[src/rtl/key_line_buffer_pkg.sv]
// Shared keyboard definitions: key codes, ASCII bases and the line-editor state type.
// The caps-lock FSM imports KEY_CAPS from here so both blocks agree on the code.
package key_line_buffer_pkg;

  localparam logic [4:0] NUM_LETTERS = 5'd26;
  localparam logic [4:0] KEY_BKSP    = 5'd26;
  localparam logic [4:0] KEY_CAPS    = 5'd27;
  localparam logic [4:0] KEY_ENTER   = 5'd28;
  localparam logic [4:0] KEY_SPACE   = 5'd29;

  localparam logic [7:0] ASCII_UPPER_BASE = 8'h41;
  localparam logic [7:0] ASCII_LOWER_BASE = 8'h61;
  localparam logic [7:0] ASCII_SPACE      = 8'h20;

  typedef enum logic {
    EDIT,
    COMMIT
  } line_state_e;

endpackage

[src/rtl/key_to_ascii.sv]
// Combinational key-code to ASCII translation; also used by the display stage.
// Only letters and space are printable; every other code reports printable=0.
module key_to_ascii
  import key_line_buffer_pkg::*;
(
  input  logic [4:0] digit,
  input  logic       capital,
  output logic       printable,
  output logic [7:0] ascii
);

  // Letters map onto a contiguous ASCII run chosen by the caps state.
  always_comb begin
    printable = 1'b0;
    ascii     = ASCII_SPACE;
    if (digit < NUM_LETTERS) begin
      printable = 1'b1;
      ascii     = (capital ? ASCII_UPPER_BASE : ASCII_LOWER_BASE) + {3'b000, digit};
    end else if (digit == KEY_SPACE) begin
      printable = 1'b1;
      ascii     = ASCII_SPACE;
    end
  end

endmodule

[src/rtl/key_line_buffer.sv]
// Single-line text editor: collects key presses into a DEPTH-character buffer,
// supports backspace, and hands the line downstream on enter via ready/ack.
// A registered random-access read port lets the display scan the line.
module key_line_buffer
  import key_line_buffer_pkg::*;
#(
  parameter int DEPTH = 16,
  parameter int AW    = 4
) (
  input  logic          clk,
  input  logic          rst_n,
  input  logic          key_valid,
  input  logic [4:0]    digit,
  input  logic          capital,
  input  logic          line_ack,
  input  logic [AW-1:0] rd_addr,
  output logic [7:0]    rd_char,
  output logic [AW:0]   len,
  output logic          full,
  output logic          line_ready,
  output logic [7:0]    drop_cnt
);

  localparam logic [AW:0] LEN_ONE  = {{AW{1'b0}}, 1'b1};
  localparam logic [AW:0] LEN_FULL = {1'b1, {AW{1'b0}}};

  line_state_e state, next_state;

  logic [7:0] mem [DEPTH];

  logic       printable;
  logic [7:0] ascii;
  logic       key_write;
  logic       key_drop;
  logic       key_bksp;
  logic       key_enter;
  logic       take_ack;

  key_to_ascii u_key_to_ascii (
    .digit     (digit),
    .capital   (capital),
    .printable (printable),
    .ascii     (ascii)
  );

  assign full     = (len == LEN_FULL);
  assign take_ack = (state == COMMIT) && line_ack;

  // Classify the current press into one action; presses that cannot be stored are counted as drops.
  always_comb begin
    key_write = 1'b0;
    key_drop  = 1'b0;
    key_bksp  = 1'b0;
    key_enter = 1'b0;
    if (key_valid) begin
      if (printable) begin
        if ((state == EDIT) && !full) begin
          key_write = 1'b1;
        end else begin
          key_drop = 1'b1;
        end
      end else begin
        case (digit)
          KEY_BKSP:  key_bksp  = (state == EDIT) && (len != '0);
          KEY_ENTER: key_enter = (state == EDIT);
          KEY_CAPS:  ;
          default:   ;
        endcase
      end
    end
  end

  // State register; reset drops any pending line immediately.
  always_ff @(posedge clk or negedge rst_n) begin
    if (!rst_n) begin
      state <= EDIT;
    end else begin
      state <= next_state;
    end
  end

  // Enter freezes the line; ack releases it back to editing.
  always_comb begin
    next_state = state;
    case (state)
      EDIT:    if (key_enter) next_state = COMMIT;
      COMMIT:  if (line_ack)  next_state = EDIT;
      default: next_state = EDIT;
    endcase
  end

  // A committed line is advertised for the whole time we sit in COMMIT.
  always_comb begin
    line_ready = 1'b0;
    case (state)
      COMMIT:  line_ready = 1'b1;
      default: line_ready = 1'b0;
    endcase
  end

  // Line length: cleared on ack, grows on a stored character, shrinks on backspace.
  always_ff @(posedge clk or negedge rst_n) begin
    if (!rst_n) begin
      len <= '0;
    end else if (take_ack) begin
      len <= '0;
    end else if (key_write) begin
      len <= len + LEN_ONE;
    end else if (key_bksp) begin
      len <= len - LEN_ONE;
    end
  end

  // Saturating count of printable presses that could not be stored.
  always_ff @(posedge clk or negedge rst_n) begin
    if (!rst_n) begin
      drop_cnt <= 8'd0;
    end else if (key_drop && (drop_cnt != 8'hFF)) begin
      drop_cnt <= drop_cnt + 8'd1;
    end
  end

  // Character storage; contents beyond len are stale but masked on read.
  always_ff @(posedge clk) begin
    if (key_write) begin
      mem[len[AW-1:0]] <= ascii;
    end
  end

  // Registered read port; positions past the end of the line read as a space.
  always_ff @(posedge clk or negedge rst_n) begin
    if (!rst_n) begin
      rd_char <= ASCII_SPACE;
    end else if ({1'b0, rd_addr} < len) begin
      rd_char <= mem[rd_addr];
    end else begin
      rd_char <= ASCII_SPACE;
    end
  end

endmodule

[config.mk]
export PLATFORM = asap7
export DESIGN_NAME = key_line_buffer
export DESIGN_NICKNAME = d
export VERILOG_FILES = /design/src/rtl/key_line_buffer_pkg.sv /design/src/rtl/key_to_ascii.sv /design/src/rtl/key_line_buffer.sv
export SDC_FILE = /design/constraint.sdc
export NUM_CORES = 1
export LEC_CHECK = 0
export ABC_AREA = 1
export BUFFER_PORTS_ARGS = -buffer_cell BUFx2_ASAP7_75t_R
export CAP_MARGIN = 20
export CORE_MARGIN = 1.5
export CORE_UTILIZATION = 45
export CORNER = BC
export DETAILED_ROUTE_END_ITERATION = 7
export PLACE_DENSITY = 0.66
export SYNTH_ARGS = -nofsm -noshare
export SYNTH_HDL_FRONTEND = slang
export SYNTH_HIERARCHICAL = 1
export SYNTH_MINIMUM_KEEP_SIZE = 0
export SYNTH_SLANG_ARGS = --single-unit
export TNS_END_PERCENT = 100
[constraint.sdc]
# times in ps, capacitances in fF
create_clock -name clk -period 245 [get_ports clk]
set_input_delay 49 -clock clk [delete_from_list [all_inputs] [get_ports clk]]
set_output_delay 49 -clock clk [all_outputs]
set_load 1 [all_outputs]
==> results of run 1 <==
-- repair_timing --
item                                    4_1_cts  5_1_grt
endpoints found under the setup margin        2        1
hold endpoints to repair                     22        0
resized for setup                             2        2
setup buffers                                 2        0
hold buffers                                  2        0
-- worst max-delay path by stage --
stage                            to  slack (ps)  cells after the start
after floorplan              len[4]         -10                     12
after global placement    mem[3][7]           5                     11
after detailed placement  mem[3][3]           1                     11
after CTS                      full        0.03                      5
after global routing           full           2                      5
final                          full           9                      5
-- kinds of logic after synthesis --
logic type                 Yosys count  share of synthesized area, %
AOI/OAI and AO/OA                  353                          29.7
xor gates and xnor gates             7                         0.933
adders and majority gates            2                         0.339
buffers and inverters              157                          8.43
DFF                                150                          37.9
other                                2                        0.0727
and+or+nand+nor                    260                          22.6
-- through the flow --
step	instances	worst slack, ps	hold slack (ps)
after floorplan	952	-10.1	23.2
after global placement	1111	4.51	39.4
after detailed placement	1111	1.21	39.6
after CTS	1147	0.0316	1.73
after global routing	1147	2.06	0.843
final	1147	9.16	4.00
-- routing by layer --
metal	part of all wire [%]	GRT usage (%)	vias up	wire [um]
M1	-	-	3260	-
M2	41	20.8	4700	1060
M3	49	17.2	400	1270
M4	8.2	1.98	52	213
M5	1.7	1.66	0	45
M6	0	0	0	0
M7	0	0	-	0
-- worst min-delay path, stage by stage --
cell and delay [ps]:
BUFx2 10, BUFx2 14, OAI21x1 7
-- cell usage in the layout, fill, tap and decap left out, types with 2 or more instances in the layout --
| cell | count |
|---|---|
| AND2x2 | 12 |
| AND2x4 | 2 |
| AND3x1 | 11 |
| AND4x1 | 33 |
| AO21x1 | 156 |
| AOI21x1 | 67 |
| BUFx10 | 16 |
| BUFx12 | 3 |
| BUFx2 | 38 |
| BUFx3 | 64 |
| BUFx6f | 16 |
| CKINVDCx5p33 | 4 |
| DFFASRHQNx1 | 22 |
| DFFHQNx1 | 128 |
| FAx1 | 2 |
| INVx1 | 77 |
| INVx2 | 3 |
| INVx3 | 2 |
| INVx5 | 3 |
| INVx6 | 3 |
| NAND2x1 | 60 |
| NAND2x2 | 10 |
| NAND3x1 | 3 |
| NOR2x1 | 70 |
| NOR2x2 | 15 |
| NOR3x1 | 32 |
| OA21x2 | 75 |
| OAI21x1 | 49 |
| OAI22x1 | 3 |
| OR2x2 | 9 |
| TIEHIx1 | 22 |
| XOR2x2 | 7 |
-- power by group --
group	switching, mW	internal, mW	total, mW	leakage, nW
registers	0.257	1.73	1.99	21.1
clock network	0.435	0.560	0.995	5.33
logic	1.23	1.01	2.24	49.8
total	1.92	3.30	5.22	76.2
-- layout make-up --
cell class / count / area share [%]
clock inverters: 11 / 1.65
repair buffers: 118 / 7.87
tie cells: 23 / 0.740
inverters: 82 / 2.74
clock buffers: 21 / 3.31
well taps: 120 / 2.57
multi-input cells: 622 / 47.5
flip-flops and latches: 150 / 33.6
-- flip-flops by register name (all words and copies together) (netlist names) --
| name | flops |
|---|---|
| mem | 128 |
| drop_cnt | 8 |
| rd_char | 8 |
| len | 5 |
| state | 1 |
==> metrics.md, run 1 <==
| Metric | Value |
|---|---|
| Status | `completed` |
| Reg2reg start | `len[1]` |
| CP Data Required Time | `196 ps` |
| Peak supply drop | `11.5 mV` |
| Crit Path Class | `reg -> out` |
| DR WL/cell | `2.26 um` |
| Setup Total Neg Slack | `0 ps` |
| Largest stage delay, worst path | `46 ps` |
| GRT Residual Overflow | `0` |
| Slew Limit Fails | `0` |
| Fraction of layout cells with a size suffix above 1 | `27.8%` |
| Max-cap violations | `0` |
| Largest net degree at the start of global routing | `65` |
| Seq/Total Area, Yosys | `37.9%` |
| DRT antenna net count | `0` |
| Antenna fix cells | `0` |
| Worst-path clk slew | `14 ps` |
| RSZ-0062 raised after global routing | `false` |
| Ys flop type | `DFFHQNx1` |
| Post-synthesis cell area | `120 um^2` |
| CP endpoint kind | `primary output` |
| Fill count | `1370` |
| Vias in the first global route | `7697` |
| First-pass GRT wire length | `4060 um` |
| Worst rel slew slack | `74.0%` |
| Design Area, Final | `136 um^2` |
| CP Cell Sequence | `BUFx6f -> AND2x4 -> NAND2x2 -> NOR2x1 -> BUFx2` |
| R2r endpoint | `mem[8][6]` |
| WL final | `2590 um` |
| Dominant cell type by area after synthesis | `DFFHQNx1` |
| Worst Hold Depth | `3` |
| Yosys warns | `33` |
| Final core occ | `51.5%` |
| Worst Path Arrival | `187 ps` |
| R2r worst-path depth | `11` |
| Die area | `375 um^2` |
| Async SR Flop Fraction | `14.7%` |
| # clock sinks | `150` |
| Final Hold Viols | `0` |
| I/O Buffers | `36` |
| TritonRoute pass-1 iters | `4` |
| Via count | `8412` |
| Pleak | `76.2 nW` |
| CTS H-tree depth | `4` |
| Core Area | `264 um^2` |
| Top-count cell post-synth | `AO21x1` |
| Multi-input gate area | `64.7 um^2` |
| Clock latency on the worst-skew pair | `64 ps` |
| Syn-to-layout area delta | `13.0%` |
| Yosys cell types | `35` |
| Reg area | `45.7 um^2` |
| Hold WC Path Type | `in -> reg` |
| Commonest cells post-synth | `AO21x1 (156), DFFHQNx1 (128), INVx1 (78)` |
| Power per Cell Area | `38400 mW/mm^2` |
| Gate Count Post-Synth | `931` |
| Drt via density | `7.33` |
| # rows | `60` |
| Io pins | `37` |
| Critical Path Start Type | `flip-flop` |
| Worst slew pin tran | `83.3 ps` |
| Worst path top cell family by delay | `flip-flops` |
| #FFs+latches synth | `150` |
| Synth top area cells | `DFFHQNx1 (31%), AO21x1 (11%), DFFASRHQNx1 (6.9%)` |
| CP max stage cell | `DFFASRHQNx1` |
| Effective utilization at floorplan | `45.6%` |
| Num CTS Buffers | `17` |
| Tmin final | `236 ps` |
| Die height | `19.4 um` |
| DRT iter0 DRCs | `121` |
| Avg Inst Size Synth | `0.129 um^2` |
| Die X-Extent | `19.4 um` |
| Placed instance area | `129 um^2` |
| Fmax | `4240 MHz` |
| Worst setup path startpoint | `len[1]` |
| Hold Startpoint | `line_ack` |
| Bufs on Longest Clock Path | `2` |
| CP Max Fanout | `7` |
| Final setup vio count | `0` |
| Design Power | `5.22 mW` |
| CTS tree | `done` |
| All-layer global routing usage | `8.56%` |
| Worst Hold Endpoint | `state` |
| Half-perimeter wire length after placement | `1780 um` |
| R2R Setup Slk | `19 ps` |
| Clk_skew | `4.34 ps` |
| CTS root buffer | `BUFx4` |
| DRC errors left | `0` |
| Nets | `1030` |
| Period utilization | `96.3%` |
| Crit path buf inv count | `2` |
| Routability cong. | `0.597` |
| Yosys top cell area share | `31.0%` |
(Power assumes the default switching activity.)
==> run 2, diff against run 1 <==
--- a/config.mk
+++ b/config.mk
@@ -12,7 +12,6 @@
 export CORE_UTILIZATION = 45
 export CORNER = BC
 export DETAILED_ROUTE_END_ITERATION = 7
-export PLACE_DENSITY = 0.66
 export SYNTH_ARGS = -nofsm -noshare
 export SYNTH_HDL_FRONTEND = slang
 export SYNTH_HIERARCHICAL = 1
==> constraint.sdc (replaced) <==
# times in ps, capacitances in fF
create_clock -name clk -period 235 [get_ports clk]
set_input_delay 47 -clock clk [delete_from_list [all_inputs] [get_ports clk]]
set_output_delay 47 -clock clk [all_outputs]
set_load 1 [all_outputs]
==> run 2 against run 1 <==
Effect of this change:
- setup slack lost 4.3 ps
- largest power group unchanged
- total power grew 4.2%
- sequential share of layout area shrank 0.24 points
- hold slack lost 2.7 ps
- sequential cell count is the same
- largest cell class unchanged
- die area is the same
- final cell count grew 1.5%
==> metrics.md, run 2 (same netlist as run 1, synthesis figures left out) <==
| Metric | Value |
|---|---|
| GR Util M4 | `1.89%` |
| Fmax | `4340 MHz` |
| Die area | `375 um^2` |
| Fraction of layout cells with a size suffix above 1 | `29.2%` |
| Hold WC Path Type | `in -> async` |
| Crit Path Class | `reg -> out` |
| GR Util M2 | `21.8%` |
| Worst-path clk slew | `13 ps` |
| Power per Cell Area | `39700 mW/mm^2` |
| # clock sinks | `150` |
| All-layer global routing usage | `8.61%` |
| Final Hold Viols | `0` |
| Worst rel slew slack | `70.5%` |
| GRT Residual Overflow | `0` |
| Status | `completed` |
| CTS H-tree depth | `4` |
| Internal power | `3.45 mW` |
| Drt via density | `7.10` |
| Half-perimeter wire length after placement | `1760 um` |
| GR peak layer | `M2` |
| WL final | `2610 um` |
| Max-cap violations | `0` |
| Critical Path Start Type | `flip-flop` |
| Die X-Extent | `19.4 um` |
| Largest net degree at the start of global routing | `54` |
| Nets | `1048` |
| NetSw | `1.99 mW` |
| M3 wire len | `1260 um` |
| TritonRoute pass-1 iters | `4` |
| Most frequent cells in the layout | `AO21x1 (156), DFFHQNx1 (128), INVx1 (76), BUFx3 (76), OA21x2 (75)` |
| Design Power | `5.44 mW` |
| Num CTS Buffers | `17` |
| M4 wire length | `187 um` |
| Largest register FFs | `128` |
| Die height | `19.4 um` |
| Effective utilization at floorplan | `45.6%` |
| Period utilization | `97.9%` |
| CTS tree | `done` |
| Final setup vio count | `0` |
| Core Area | `264 um^2` |
| Bufs on Longest Clock Path | `2` |
| RSZ-0062 raised after global routing | `true` |
| Peak supply drop | `15.5 mV` |
| DRT iter0 DRCs | `174` |
| Leading cell type in the layout, fill and taps excluded | `AO21x1` |
| GR Util M3 | `16.7%` |
| CP Max Fanout | `6` |
| Via count | `8259` |
| Reg power frac | `38.1%` |
| CP Data Required Time | `188 ps` |
| Syn-to-layout area delta | `13.8%` |
| Worst slew pin tran | `94.5 ps` |
| DRT antenna net count | `0` |
| Antenna fix cells | `0` |
| Routability cong. | `0.587` |
| CTS root buffer | `BUFx4` |
| Worst Path Arrival | `183 ps` |
| DRC errors left | `0` |
| Clock latency on the worst-skew pair | `64 ps` |
| CP endpoint kind | `primary output` |
| Tmin final | `230 ps` |
| WHS | `1.25 ps` |
| Vias in the first global route | `7337` |
| DR WL/cell | `2.24 um` |
| Clk pwr share | `18.2%` |
| Non-Filler Instances | `1164` |
| Io pins | `37` |
| Fill count | `1402` |
| # rows | `60` |
| First-pass GRT wire length | `4030 um` |
| Slew Limit Fails | `0` |
| Clk_skew | `4.31 ps` |
| Pleak | `77.5 nW` |
| M2 wire length | `1130 um` |
| I/O Buffers | `36` |
| Dpl cells | `1119` |
| Switch share | `36.7%` |
| Logic pwr share | `43.7%` |
## run 2: cell count changes in the layout (fill, tap and decap cells not counted), sizes merged
cell	delta
INV	+2
CKINVDC	-3
BUF	+18
## run 2: layout make-up
| type | instances | area [um^2] | area share [%] |
|---|---|---|---|
| clock buffer | 21 | 4.39 | 3.20 |
| multi-input combinational | 622 | 64.7 | 47.2 |
| timing repair buffer | 136 | 12.6 | 9.16 |
| tap | 120 | 3.50 | 2.55 |
| sequential | 150 | 45.7 | 33.3 |
| tie | 23 | 1.01 | 0.734 |
| clock inverter | 10 | 1.44 | 1.05 |
| inverter | 82 | 3.75 | 2.74 |
## run 2: repair_timing
action,CTS,global route
hold buffers,2,1
gates cloned,0,1
gates resized for setup,4,6
setup buffers,4,6
endpoints found under the setup margin,1,8
endpoints found under the hold margin,22,1
pin swaps,2,4
## run 2: critical path, cell delays in order (launching register included)
cell,delay [ps]
DFFASRHQNx1,46
BUFx6f,19
AND2x4,18
NAND2x1,14
NOR2x1,9
BUFx3,14
## run 2: path summary, 6_finish.rpt
kind	start	endpoint	slack [ps]	depth (start not counted)
max	len[0]	full	5	5
min	rst_n	rd_char[7]	1	2
max reg2reg	len[2]	len[4]	6	12
min reg2reg	drop_cnt[5]	drop_cnt[5]	41	1
max in group asynchronous	rst_n	rd_char[5]	192	2
min in group clk	line_ack	state	12	4
## run 2: layer usage
layer / share of wire (%) / up-vias
M1: - / 3295
M2: 43 / 4575
M3: 48 / 358
M4: 7.2 / 31
M5: 1.4 / 0
M6: 0 / 0
M7: 0 / -
## run 2: through the flow
stage	TNS [ps]	setup slack [ps]	cell area [um^2]	util, %
3_5_place_dp	-385	-9.83	130	49.1
4_1_cts	0	0.588	136	51.5
6_report	0	4.83	137	51.8
2_1_floorplan	-199	-19.8	121	-
5_1_grt	-4.33	-2.23	137	51.8
3_3_place_gp	-335	-8.19	130	49.1
## run 2: power groups by stage
stage          registers, mW  logic, mW  clock network, mW
3_3_place_gp            2.11       2.29                  0
3_5_place_dp            2.11       2.30                  0
4_1_cts                 2.07       2.35               1.00
5_1_grt                 2.10       2.49               1.03
2_1_floorplan           2.08       1.96                  0
6_report                2.07       2.38              0.993
==> run 3, diff against run 2 <==
--- a/config.mk
+++ b/config.mk
@@ -12,6 +12,8 @@
 export CORE_UTILIZATION = 45
 export CORNER = BC
 export DETAILED_ROUTE_END_ITERATION = 7
+export PLACE_DENSITY = 0.68
+export SETUP_SLACK_MARGIN = 30.0
 export SYNTH_ARGS = -nofsm -noshare
 export SYNTH_HDL_FRONTEND = slang
 export SYNTH_HIERARCHICAL = 1
==> run 3 against run 2 <==
Effect of this change:
- fmax grew 0.95%
- total power grew 8.2%
- sequential share of layout area fell by 2.4 points
- first-iteration DRC count up 28%
- sequential cell count stayed put
- register-to-register slack barely moved
- via count grew 4.7%
- largest cell class unchanged
- non-clock buffer count rose by 24
- sequential power about the same
- clock power is 9% higher
- highest routed layer unchanged
==> metrics.md, run 3 (same netlist as run 1, synthesis figures left out) <==
| Metric | Value |
|---|---|
| Status | `completed` |
| DRT antenna net count | `0` |
| CTS root buffer | `BUFx4` |
| Worst rel slew slack | `72.1%` |
| Via count | `8648` |
| Worst setup path startpoint | `len[2]` |
| CP most frequent cell | `NAND2x2` |
| Clock latency on the worst-skew pair | `64 ps` |
| All-layer global routing usage | `8.91%` |
| Pre-CTS setup slack | `-3.81 ps` |
| Io pins | `37` |
| Most frequent cells in the layout | `AO21x1 (156), DFFHQNx1 (128), BUFx3 (76), OA21x2 (75), INVx1 (69)` |
| Hold WC Path Type | `in -> async` |
| DR WL/cell | `2.30 um` |
| Routability cong. | `0.581` |
| DRT iter0 DRCs | `222` |
| CP max stage cell | `DFFASRHQNx1` |
| CP Max Fanout | `3` |
| First-pass GRT wire length | `4200 um` |
| Crit path buf inv count | `2` |
| Drt via density | `7.26` |
| CTS H-tree depth | `4` |
| Die area | `375 um^2` |
| Antenna fix cells | `0` |
| TritonRoute pass-1 iters | `3` |
| RSZ-0062 raised after global routing | `true` |
| Largest register FFs | `128` |
| # rows | `60` |
| GRT Residual Overflow | `0` |
| Peak supply drop | `18.2 mV` |
| Leading cell type in the layout, fill and taps excluded | `AO21x1` |
| Nets | `1074` |
| R2r endpoint | `len[4]` |
| # clock sinks | `150` |
| Instance count on the critical path | `12` |
| Slew Limit Fails | `0` |
| Max-cap violations | `0` |
| CP endpoint kind | `flip-flop` |
| Reg2reg start | `len[2]` |
| Syn-to-layout area delta | `22.6%` |
| Crit Path Class | `reg -> reg` |
| Tmin final | `228 ps` |
| WL final | `2740 um` |
| Effective utilization at floorplan | `45.6%` |
| Power per Cell Area | `39900 mW/mm^2` |
| Num CTS Buffers | `17` |
| Worst Path Arrival | `277 ps` |
| Worst-path clk slew | `14 ps` |
| R2r worst-path depth | `12` |
| Die height | `19.4 um` |
| Fmax | `4390 MHz` |
| DRC errors left | `0` |
| Worst Setup EP | `len[4]` |
| CP Data Required Time | `284 ps` |
| Clk_skew | `4.54 ps` |
| I/O Buffers | `36` |
| Critical Path Start Type | `flip-flop` |
| Worst slew pin tran | `89.1 ps` |
| R2R Setup Slk | `7 ps` |
| Worst path top cell family by delay | `simple AND/OR/NAND/NOR gates` |
| Vias in the first global route | `7863` |
| Design Power | `5.89 mW` |
| Die X-Extent | `19.4 um` |
| Fin worst setup slack | `6.99 ps` |
| Pleak | `86.6 nW` |
| Fraction of layout cells with a size suffix above 1 | `36.9%` |
| Period utilization | `97.0%` |
| CP Cell Sequence | `NAND2x2 -> BUFx3 -> NOR2x2 -> AOI21x1 -> NAND2x2 -> INVx3 -> FAx1 -> AND3x1 -> OR2x2 -> NAND2x1 -> AND2x2 -> NOR2x1` |
| Largest stage delay, worst path | `50 ps` |
| Final Hold Viols | `0` |
| Bufs on Longest Clock Path | `2` |
| Half-perimeter wire length after placement | `1740 um` |
| Core Area | `264 um^2` |
| CTS tree | `done` |
| Final setup vio count | `0` |
| Largest net degree at the start of global routing | `43` |
==> run 3: layout make-up <==
type / instances / area (um^2)
fillers: 1260 / 117
multi-input cells: 624 / 70.7
flip-flops and latches: 150 / 45.7
repair buffers: 160 / 16.4
clock buffers: 21 / 4.80
inverters: 82 / 4.01
well taps: 120 / 3.50
clock inverters: 11 / 1.59
tie cells: 23 / 1.01
==> run 3: metrics by stage <==
stage	util [%]	instance area (um^2)	std cells	hold slack (ps)	setup TNS, ps
after floorplan	-	122	952	21.2	-139
after global placement	48.9	129	1110	40.1	-8.34
after detailed placement	48.9	129	1110	42.0	-37.9
after CTS	54.2	143	1177	0.589	0
after global routing	55.9	148	1191	2.91	0
final	55.9	148	1191	3.83	0
==> run 3: routing by layer <==
layer / vias to the layer above / wire (um) / global-route usage, %
M3: 413 / 1420 / 18.6
M5: 0 / 36 / 1.58
M7: - / 0 / 0
M1: 3319 / - / -
M4: 37 / 219 / 1.86
M6: 0 / 0 / 0
M2: 4879 / 1070 / 21.1
==> run 3: worst register-to-register path, stage by stage, from the launching register on <==
cell         delay, ps
DFFASRHQNx1         50
NAND2x2             10
BUFx3               16
NOR2x2               8
AOI21x1             12
NAND2x2             14
INVx3                8
FAx1                28
AND3x1              21
OR2x2               15
NAND2x1              8
AND2x2              17
NOR2x1               7
==> run 3: worst min-delay path by stage <==
stage	slack (ps)	from	depth (start not counted)	endpoint
3_3_place_gp	40	drop_cnt[5]	1	drop_cnt[5]
2_1_floorplan	21	rst_n	0	rd_char[5]
4_1_cts	0.6	line_ack	3	state
3_5_place_dp	42	drop_cnt[5]	1	drop_cnt[5]
5_1_grt	3	rst_n	2	rd_char[6]
6_report	4	rst_n	2	rd_char[6]
==> run 3: report_power, final <==
part	switching [mW]	internal, mW	leakage (nW)
clock	0.458	0.621	5.66
combinational	1.47	1.25	59.9
sequential	0.287	1.81	21.1
==> run 3: timing repair <==
action,4_1_cts,5_1_grt
setup buffers,20,11
endpoints found under the setup margin,110,145
resized for setup,77,50
endpoints found under the hold margin,22,1
hold buffers,2,1
pin swaps,46,15
cloned,13,2
